==> src/rtl/tick_prescaler.sv <==
// tick_prescaler: programmable clock-enable generator, one CE pulse every DIV+1 clocks with run/stop and manual step
// Ports: CLK clock; RESET sync active-high; DIV period minus one; RUN level enable; STEP manual step (rising edge);
//   CE registered one-cycle tick; COUNT divider count; RUNNING state flag; TICKS pulse count.
// Optional: define TICK_PRESCALER_TICKCNT_EN to build the TICKS counter, otherwise TICKS is tied to 0.
module tick_prescaler #(
  parameter int WIDTH = 22,
  parameter int TICKW = 8
) (
  input  logic             CLK,
  input  logic             RESET,
  input  logic [WIDTH-1:0] DIV,
  input  logic             RUN,
  input  logic             STEP,
  output logic             CE,
  output logic [WIDTH-1:0] COUNT,
  output logic             RUNNING,
  output logic [TICKW-1:0] TICKS
);
  localparam logic [0:0] ST_STOP = 1'b0;
  localparam logic [0:0] ST_RUN  = 1'b1;
  logic [0:0]       state_q, state_d;
  logic [WIDTH-1:0] count_q, count_d, period_q, period_d;
  logic             ce_q, ce_d, step_q;
  // period is latched only while stopped or at a tick, so a period in progress keeps its length
  always_comb begin
    state_d  = state_q;
    count_d  = '0;
    period_d = period_q;
    ce_d     = 1'b0;
    if (state_q == ST_STOP) begin
      period_d = DIV;
      state_d  = RUN ? ST_RUN : ST_STOP;
      ce_d     = !RUN && STEP && !step_q;
    end else if (!RUN) begin
      state_d = ST_STOP;
    end else if (count_q == period_q) begin
      ce_d     = 1'b1;
      period_d = DIV;
    end else begin
      count_d = count_q + 1'b1;
    end
  end
  always_ff @(posedge CLK) begin
    if (RESET) begin
      state_q  <= ST_STOP;
      count_q  <= '0;
      period_q <= DIV;
      ce_q     <= 1'b0;
      step_q   <= 1'b0;
    end else begin
      state_q  <= state_d;
      count_q  <= count_d;
      period_q <= period_d;
      ce_q     <= ce_d;
      step_q   <= STEP;
    end
  end
  assign CE      = ce_q;
  assign COUNT   = count_q;
  assign RUNNING = (state_q == ST_RUN);
`ifdef TICK_PRESCALER_TICKCNT_EN
  logic [TICKW-1:0] ticks_q;
  always_ff @(posedge CLK) begin
    if (RESET) ticks_q <= '0;
    else if (ce_d) ticks_q <= ticks_q + 1'b1;
  end
  assign TICKS = ticks_q;
`else
  assign TICKS = '0;
`endif
endmodule

==> config.mk <==
export PLATFORM = ihp-sg13g2
export DESIGN_NAME = tick_prescaler
export DESIGN_NICKNAME = d
export VERILOG_FILES = /design/src/rtl/tick_prescaler.sv
export SDC_FILE = /design/constraint.sdc
export NUM_CORES = 1
export LEC_CHECK = 0
export BUFFER_PORTS_ARGS = -buffer_cell sg13g2_buf_2
export CAP_MARGIN = 20
export CORE_UTILIZATION = 49
export DETAILED_ROUTE_END_ITERATION = 8
export PLACE_DENSITY = 0.75
export SYNTH_ARGS = -nofsm -noshare
export SYNTH_HDL_FRONTEND = slang
export SYNTH_SLANG_ARGS = --single-unit
==> constraint.sdc <==
create_clock -name CLK -period 1.3 [get_ports CLK]
set_clock_uncertainty 0.15 [all_clocks]
set_input_delay 0 -clock CLK [delete_from_list [all_inputs] [get_ports CLK]]
set_output_delay 0 -clock CLK [all_outputs]
set_load 0.1 [all_outputs]
==> reports/qor.txt, run 1 <==
Min-delay worst type -> in2reg
Pre-CTS WS -> -0.187 ns
# diodes -> 0
DR WL/cell -> 20.7 um
Sink Count -> 47
Max Clock Freq -> 679 MHz
CP Capture Type -> flop
Crit path time final -> 1.47 ns
Slowest cell on crit path -> dfrbpq_1
Area of the multi-input gates -> 1790 um2
Layout area overhead -> 45.7%
Routed via count -> 1838
WP depth -> 8
Root buf cell -> buf_4
# DRC -> 0
Fin util -> 73.9%
Final Total Pwr -> 2.92 mW
Post-synthesis compound-gate area fraction -> 0.723%
Leak -> 180 nW
Reg2Reg Launch Point -> period_q[18]
Slew @ Worst Pin -> 0.225 ns
I/O pin cnt -> 58
Yosys cell types -> 24
Routed wire length -> 8240 um
Largest family of logic cells by synthesized area -> simple AND/OR/NAND/NOR gates
Die Y -> 128 um
Clk buf depth -> 2
Cell chain of the critical path -> xor2_1 > nor4_2 > buf_1 > nand3_1 > o21ai_1 > buf_2 > buf_8 > mux2_1
Commonest non-fill, non-tap cells in the layout -> 61 x buf_1, 56 x buf_2, 47 x tiehi, 37 x xor2_1, 26 x dlygate4sd3_1
Final cell count without fillers -> 398
CTS tree -> built
Final ANT Viol Nets -> 0
Syn Inst Count -> 199
CP endpoint -> period_q[19]
CP Max Fanout -> 7
Fillers -> 377
Setup ws final -> -0.173 ns
RSZ-0062 raised after global routing -> yes
Simple-Gate Fraction of Synth Area -> 16.7%
Std-Cell Rows -> 24
Full die area -> 16500 um2
Grt total ovfl -> 0
Drt pass-1 iters -> 4
Vias per Instance -> 4.62
Final Net Count -> 419
Placer congestion estimate -> 0.500
Critical Path Start -> period_q[18]
Slew Viols, Final -> 0
Core Area -> 8400 um2
Via count of the first global-routing pass -> 2019
Yosys reg bits -> 47
WP data arrival -> 1.44 ns
Slowest Stage Delay on Critical Path -> 0.19 ns
Final Cycle Share -> 113%
DP Cell Count -> 350
Mapped cell area -> 4260 um2
H-tree levels -> 3
R2r endpoint -> period_q[19]
CP startpoint kind -> flop
First DRT Iteration DRCs -> 93
Total CTS buffers -> 9
Share of cells above drive strength 1 -> 31.2%
Synth Area per Inst -> 21.4 um2
Worst vdd ir -> 4.60 mV
Worst Path Buf+Inv -> 3
Pwr Density -> 470 nW/um2
Sequential area share after synthesis -> 54.0%
Initial Util -> 50.7%
IO buf count -> 49
Crit path kind -> reg2reg
Worst skew pair latency -> 0.23 ns
Tap cells -> 0
Reg area -> 2340 um2
Xor/xnor cell area share of the yosys netlist -> 14.6%
CP top delay family -> buffers and inverters
Clock-pin transition on the worst setup and hold timing paths -> 0.05 ns
Failing checks -> negative setup slack
FF-to-FF path depth -> 8
Final setup viols -> 44
Max-fanout violation count -> 0
Count of final hold-check violations -> 0
Post-synthesis mux area share -> 9.36%
Dpl hpwl -> 6320 um
Status -> complete, but fails checks
Largest net degree at the start of global routing -> 9
Reg2Reg Setup Slack -> -0.17 ns
GR Util All Layers -> 7.32%
Synth Warn # -> 1
Number of max-cap violations -> 0
Die width -> 128 um
Initial antenna violation count -> 0
Commonest non-fill, non-tap cell in the layout -> buf_1
Data required, critical path -> 1.26 ns
Slew HR -> 91.0%
Fin Setup TNS -> -6.65 ns
First-pass GRT wire length -> 12700 um
## timing repair
item                       CTS  global route
hold buffers                26             0
hold endpoints to repair    25             0
gates resized for setup      5             1
setup endpoints to repair   45            45
pin swaps                   11             4
setup buffers                5             1
## Yosys cell counts
library cell | count | area, um2
nor2_1 | 4 | 29.0
xnor2_1 | 6 | 87.1
tiehi | 1 | 7.26
nand3_1 | 7 | 63.5
nor2b_1 | 3 | 27.2
inv_1 | 1 | 5.44
and2_1 | 2 | 18.1
buf_2 | 1 | 9.07
nor3_1 | 3 | 27.2
mux2_1 | 22 | 399
buf_8 | 4 | 94.3
xor2_1 | 37 | 537
nor2_2 | 21 | 229
and3_1 | 1 | 12.7
dfrbpq_1 | 47 | 2300
buf_4 | 1 | 14.5
buf_1 | 8 | 58.1
nand2_1 | 9 | 65.3
a21o_1 | 1 | 12.7
tielo | 1 | 7.26
nor4_1 | 2 | 21.8
nor4_2 | 5 | 109
o21ai_1 | 2 | 18.1
nand4_1 | 10 | 109
## where the power goes
part | internal [mW] | switching [mW]
clock | 0.309 | 0.329
combinational | 0.140 | 0.134
sequential | 1.99 | 0.0207
## routing by layer
metal,vias up,wire length [um],global-route usage [%]
Metal2,771,4830,20.1
Metal5,-,0,0
Metal4,0,158,0
Metal1,1038,-,-
Metal3,29,3260,10.4
## registers in the layout (all words and copies together), names as in the netlist
name and count:
COUNT 22, period_q 22, CE 1, RUNNING 1
step_q 1
## worst reg2reg max path, stage delays in order, from the launching register on
cell      delay (ns)
dfrbpq_1        0.19
xor2_1          0.11
nor4_2          0.18
buf_1           0.11
nand3_1         0.08
o21ai_1         0.15
buf_2           0.14
buf_8           0.09
mux2_1          0.16
## area by class of cell
| class | count | area share [%] |
|---|---|---|
| Sequential cell | 47 | 37.7 |
| Multi-Input combinational cell | 135 | 28.8 |
| Clock inverter | 1 | 0.0876 |
| Tie cell | 55 | 6.43 |
| Inverter | 1 | 0.0876 |
| Clock buffer | 15 | 2.80 |
| Timing Repair Buffer | 144 | 24.1 |
## metrics by stage
stage	cell area [um2]	hold slack (ns)
2_1_floorplan	4710	-0.0972
3_3_place_gp	5540	-0.0222
3_5_place_dp	5540	-0.0173
4_1_cts	6200	0.0998
5_1_grt	6210	0.114
6_report	6210	0.128
## cell families after synthesis
family	count (synthesis)
AOI/OAI and AO/OA	3
xor gates and xnor gates	43
buffers and inverters	15
DFF	47
muxes	22
other	2
and+or+nand+nor	67
## worst min-delay path by stage
stage | start | endpoint | slack (ns) | cells after the start
floorplan | RESET | RUNNING | -0.1 | 1
detailed placement | RESET | RUNNING | -0.02 | 2
finish | RESET | step_q | 0.13 | 3
global route | RESET | step_q | 0.11 | 3
CTS | RESET | step_q | 0.1 | 3
global placement | RESET | RUNNING | -0.02 | 2
Power figures use the tool's default switching activity.
==> run 2, diff against run 1 <==
==> config.mk (replaced) <==
export PLATFORM = ihp-sg13g2
export DESIGN_NAME = tick_prescaler
export DESIGN_NICKNAME = d
export VERILOG_FILES = /design/src/rtl/tick_prescaler.sv
export SDC_FILE = /design/constraint.sdc
export NUM_CORES = 1
export LEC_CHECK = 0
export CAP_MARGIN = 20
export CORE_UTILIZATION = 55
export DETAILED_ROUTE_END_ITERATION = 8
export DONT_BUFFER_PORTS = 1
export PLACE_DENSITY = 0.74
export SYNTH_ARGS = -nofsm -noshare
export SYNTH_HDL_FRONTEND = slang
export SYNTH_SLANG_ARGS = --single-unit
==> run 2 against run 1 <==
The run still ends with negative setup slack unresolved; final cell count decreased by 7.0%; total power is 1.3% lower; non-clock buffer count fell by 27; global-route usage rose by 0.29 points; fmax grew 0.73%; critical path type unchanged; largest cell class unchanged; largest power group unchanged.
==> reports/qor.txt, run 2 (synthesized netlist as in run 1, its figures left out) <==
Count of final hold-check violations -> 0
Leak -> 124 nW
DR WL/cell -> 21.5 um
Placer congestion estimate -> 0.503
Worst skew pair latency -> 0.23 ns
Share of cells above drive strength 1 -> 23.2%
Crit path time final -> 1.46 ns
Reg2Reg Launch Point -> COUNT[17]
Std-Cell Rows -> 22
Routed wire length -> 7970 um
# DRC -> 0
Commonest non-fill, non-tap cell in the layout -> buf_1
Tap cells -> 0
WP data arrival -> 1.42 ns
Data required, critical path -> 1.25 ns
Slew HR -> 79.7%
Drt pass-1 iters -> 4
Die width -> 123 um
Clock power frac -> 21.4%
GR Util All Layers -> 7.62%
Largest net degree at the start of global routing -> 9
Root buf cell -> buf_4
Sequential share of power -> 69.8%
Dpl hpwl -> 5980 um
Die Y -> 123 um
Status -> complete, but fails checks
Failing checks -> negative setup slack
Sw Pwr -> 0.470 mW
I/O pin cnt -> 58
Worst hold path depth -> 4
Via count of the first global-routing pass -> 1908
Busiest grt layer -> Metal2
Cell internal pwr -> 2.41 mW
Fin util -> 82.8%
Fillers -> 268
Max-fanout violation count -> 0
Total CTS buffers -> 9
CP Capture Type -> flop
Final Cycle Share -> 113%
Commonest non-fill, non-tap cells in the layout -> 72 x buf_1, 47 x tiehi, 37 x xor2_1, 26 x dlygate4sd3_1, 24 x dfrbpq_2
Metal3 usage -> 10.8%
Switching Share -> 16.3%
Core Area -> 7260 um2
CP Max Fanout -> 8
Final setup viols -> 45
Initial Util -> 58.7%
Final Total Pwr -> 2.88 mW
CP startpoint kind -> flop
Final ANT Viol Nets -> 0
Reg2Reg Setup Slack -> -0.16 ns
Sink Count -> 47
Slew Viols, Final -> 0
Grt Metal2 use -> 20.9%
Full die area -> 15100 um2
First-pass GRT wire length -> 12700 um
Hold slack final -> 0.0596 ns
CP endpoint -> COUNT[0]
Min-delay worst type -> in2reg
RSZ-0062 raised after global routing -> yes
R2r endpoint -> COUNT[0]
Clock-pin transition on the worst setup and hold timing paths -> 0.05 ns
First DRT Iteration DRCs -> 46
Max Clock Freq -> 684 MHz
Grt total ovfl -> 0
Slew @ Worst Pin -> 0.510 ns
Number of max-cap violations -> 0
Clk buf depth -> 2
Final Net Count -> 392
IO buf count -> 0
Initial antenna violation count -> 0
Comb power frac -> 8.8%
Vias per Instance -> 4.68
Worst vdd ir -> 6.26 mV
CTS tree -> built
# diodes -> 0
Routed via count -> 1732
Critical Path Start -> COUNT[17]
Layout area overhead -> 41.1%
Crit path kind -> reg2reg
Pwr Density -> 480 nW/um2
Setup ws final -> -0.163 ns
GR Metal4 Demand/Resource -> 0%
H-tree levels -> 3
FF-to-FF path depth -> 8
run 2: worst max-delay path, stage by stage, from the launching register on:
cell,delay [ns]
dfrbpq_2,0.19
xor2_1,0.11
nor4_2,0.20
buf_1,0.11
nand4_1,0.14
o21ai_1,0.19
buf_8,0.14
buf_16,0.08
nor2_2,0.02
run 2: power groups by stage:
stage | Sequential (mW) | Clock [mW] | Combinational [mW]
floorplan | 2.04 | 0 | 0.146
finish | 2.01 | 0.618 | 0.253
global placement | 2.03 | 0 | 0.190
detailed placement | 2.04 | 0 | 0.192
global route | 2.01 | 0.689 | 0.273
CTS | 2.01 | 0.637 | 0.245
run 2: cell type report:
type	instances	area (um2)	area share, %
multi-input combinational	135	1790	29.7
timing repair buffer	117	1300	21.7
tie	55	399	6.64
inverter	1	5.44	0.0905
clock inverter	1	5.44	0.0905
sequential	47	2350	39.0
clock buffer	14	167	2.78
run 2: worst min-delay path by stage:
stage,startpoint,to,slack (ns)
floorplan,RESET,RUNNING,-0.1
global placement,RESET,RUNNING,-0.1
detailed placement,RESET,RUNNING,-0.09
CTS,DIV[1],period_q[1],-0.25
global route,RUN,RUNNING,0.05
finish,RUN,period_q[21],0.06
run 2: metal layers:
layer	vias up	routed length, um
Metal3	19	3250
Metal2	731	4660
Metal5	-	0
Metal1	982	-
Metal4	0	56
run 2: metrics by stage:
| stage | setup slack [ns] | area [um2] | std cells | setup TNS, ns |
|---|---|---|---|---|
| 6_report | -0.163 | 6010 | 370 | -6.23 |
| 5_1_grt | -0.239 | 6010 | 370 | -9.84 |
| 4_1_cts | -0.164 | 5950 | 365 | -6.36 |
| 3_5_place_dp | -0.192 | 5270 | 318 | -6.08 |
| 3_3_place_gp | -0.174 | 5270 | 318 | -4.09 |
| 2_1_floorplan | -0.271 | 4710 | 252 | -9.34 |
run 2: what timing repair did:
action / CTS / global route
hold buffers: 25 / 1
setup buffers: 8 / 6
resized for setup: 7 / 6
endpoints found under the hold margin: 47 / 1
endpoints found under the setup margin: 45 / 45
pin swaps: 8 / 13
==> run 3, diff against run 2 <==
--- a/config.mk
+++ b/config.mk
@@ -7,6 +7,7 @@
 export LEC_CHECK = 0
 export CAP_MARGIN = 20
 export CORE_UTILIZATION = 55
+export CTS_BUF_LIST = sg13g2_buf_16
 export DETAILED_ROUTE_END_ITERATION = 8
 export DONT_BUFFER_PORTS = 1
 export PLACE_DENSITY = 0.74
==> run 3 against run 2 <==
The run still ends with negative setup slack unresolved; sequential share of layout area fell by 1.7 points; non-clock buffer count decreased by 2; final cell count down 0.54%; critical path depth unchanged; first-iteration DRC count grew 120%; sequential power hardly changed; critical path type unchanged; critical endpoint is now COUNT[19]; largest cell class unchanged; largest power group unchanged.
==> reports/qor.txt, run 3 (synthesized netlist as in run 1, its figures left out) <==
Status -> complete, but fails checks
Failing checks -> negative setup slack
Reg2Reg Launch Point -> COUNT[17]
CP Capture Type -> flop
Root buf cell -> buf_16
Leak -> 120 nW
Final setup viols -> 45
# DRC -> 0
CP top delay family -> simple AND/OR/NAND/NOR gates
R2r endpoint -> COUNT[19]
RSZ-0062 raised after global routing -> yes
Sink Count -> 47
Initial antenna violation count -> 0
Area post-placement -> 5270 um2
CP endpoint -> COUNT[19]
WP data arrival -> 1.43 ns
CP Max Fanout -> 7
Drt pass-1 iters -> 4
Worst hold path depth -> 5
WP depth -> 8
First-pass GRT wire length -> 13100 um
Final Instance Area -> 6290 um2
IO buf count -> 0
Routed via count -> 1763
Std-Cell Rows -> 22
Slew @ Worst Pin -> 0.523 ns
Vias per Instance -> 4.79
Number of max-cap violations -> 0
Share of cells above drive strength 1 -> 23.1%
Die width -> 123 um
Core Area -> 7260 um2
Initial Util -> 58.7%
First DRT Iteration DRCs -> 101
Pwr Density -> 594 nW/um2
Tap cells -> 0
Setup ws final -> -0.231 ns
Fillers -> 229
Critical Path Start -> COUNT[17]
Worst vdd ir -> 4.81 mV
Clock-pin transition on the worst setup and hold timing paths -> 0.02 ns
Layout area overhead -> 47.6%
Commonest non-fill, non-tap cell in the layout -> buf_1
Routed wire length -> 8480 um
Crit path time final -> 1.53 ns
Reg2Reg Setup Slack -> -0.23 ns
Placer congestion estimate -> 0.503
Fin util -> 86.6%
Via count of the first global-routing pass -> 1915
Fin Setup TNS -> -7.62 ns
Grt total ovfl -> 0
Slew Viols, Final -> 0
Min-delay worst type -> in2reg
Clk buf depth -> 2
CTS tree -> built
Count of final hold-check violations -> 0
Cell chain of the critical path -> xor2_1 > nor4_2 > buf_1 > nand4_1 > o21ai_1 > buf_8 > buf_2 > nor2_1
Max Clock Freq -> 653 MHz
Hold slack final -> 0.131 ns
DR WL/cell -> 23.0 um
Crit path kind -> reg2reg
Max-fanout violation count -> 0
Dpl hpwl -> 5980 um
Final ANT Viol Nets -> 0
Commonest non-fill, non-tap cells in the layout -> 65 x buf_1, 47 x tiehi, 37 x xor2_1, 26 x dlygate4sd3_1, 24 x dfrbpq_2
FF-to-FF path depth -> 8
Largest net degree at the start of global routing -> 9
H-tree levels -> 3
Full die area -> 15100 um2
Die Y -> 123 um
# diodes -> 0
Slowest cell on crit path -> nor4_2
Final Cycle Share -> 118%
Slowest Stage Delay on Critical Path -> 0.23 ns
GR Util All Layers -> 7.93%
CP startpoint kind -> flop
Slew HR -> 79.2%
Worst Path Buf+Inv -> 3
Final Net Count -> 390
Worst skew pair latency -> 0.16 ns
Data required, critical path -> 1.19 ns
Total CTS buffers -> 9
I/O pin cnt -> 58
## run 3: changes by cell type in the layout (fill, tap and decap cells not counted), moves of 2 or more
| cell | change |
|---|---|
| buf_1 | -7 |
| buf_16 | +9 |
| buf_2 | -2 |
| buf_4 | -9 |
| buf_8 | +2 |
| inv_1 | +5 |
## run 3: final cells by class
type / count / area [um2] / area share [%]
clock buffers: 9 / 408 / 6.49
clock inverters: 6 / 32.7 / 0.519
inverters: 1 / 5.44 / 0.0865
multi-input cells: 135 / 1780 / 28.3
flip-flops and latches: 47 / 2350 / 37.3
tie cells: 55 / 399 / 6.34
repair buffers: 115 / 1320 / 21.0
## run 3: worst min-delay path by stage
stage,start,slack (ns),end
3_3_place_gp,RESET,-0.1,RUNNING
5_1_grt,RUN,0.14,RUNNING
6_report,RUN,0.13,period_q[13]
3_5_place_dp,RESET,-0.09,RUNNING
2_1_floorplan,RESET,-0.1,RUNNING
4_1_cts,RUN,0.07,period_q[13]
## run 3: power by group
part / internal, mW / switching [mW]
clock: 1.02 / 0.438
sequential: 2.00 / 0.0231
combinational: 0.124 / 0.131
total: 3.15 / 0.592
## run 3: routing by layer
metal   global-route usage [%]  share of wire (%)  wire length [um]  vias to the layer above
Metal3                    11.2                 40              3380                       18
Metal1                       -                  -                 -                      989
Metal2                    21.9                 59              5020                      756
Metal5                       0                  0                 0                        -
Metal4                       0               0.86                73                        0
## run 3: worst min-delay path: stages
cell and delay [ns]:
nand3_1 0.04, o21ai_1 0.08, buf_1 0.09, buf_8 0.09
mux2_1 0.09
## run 3: repair_timing
item	in CTS	in global routing
setup buffers	4	7
resized for setup	7	9
hold buffers	26	0
hold endpoints to repair	27	0
setup endpoints to repair	45	45
pin swaps	6	14
## run 3: stage by stage
step | worst slack [ns] | power (mW) | instances
2_1_floorplan | -0.271 | 2.19 | 252
3_3_place_gp | -0.174 | 2.22 | 318
3_5_place_dp | -0.192 | 2.23 | 318
4_1_cts | -0.171 | 3.74 | 363
5_1_grt | -0.278 | 3.83 | 368
6_report | -0.231 | 3.74 | 368
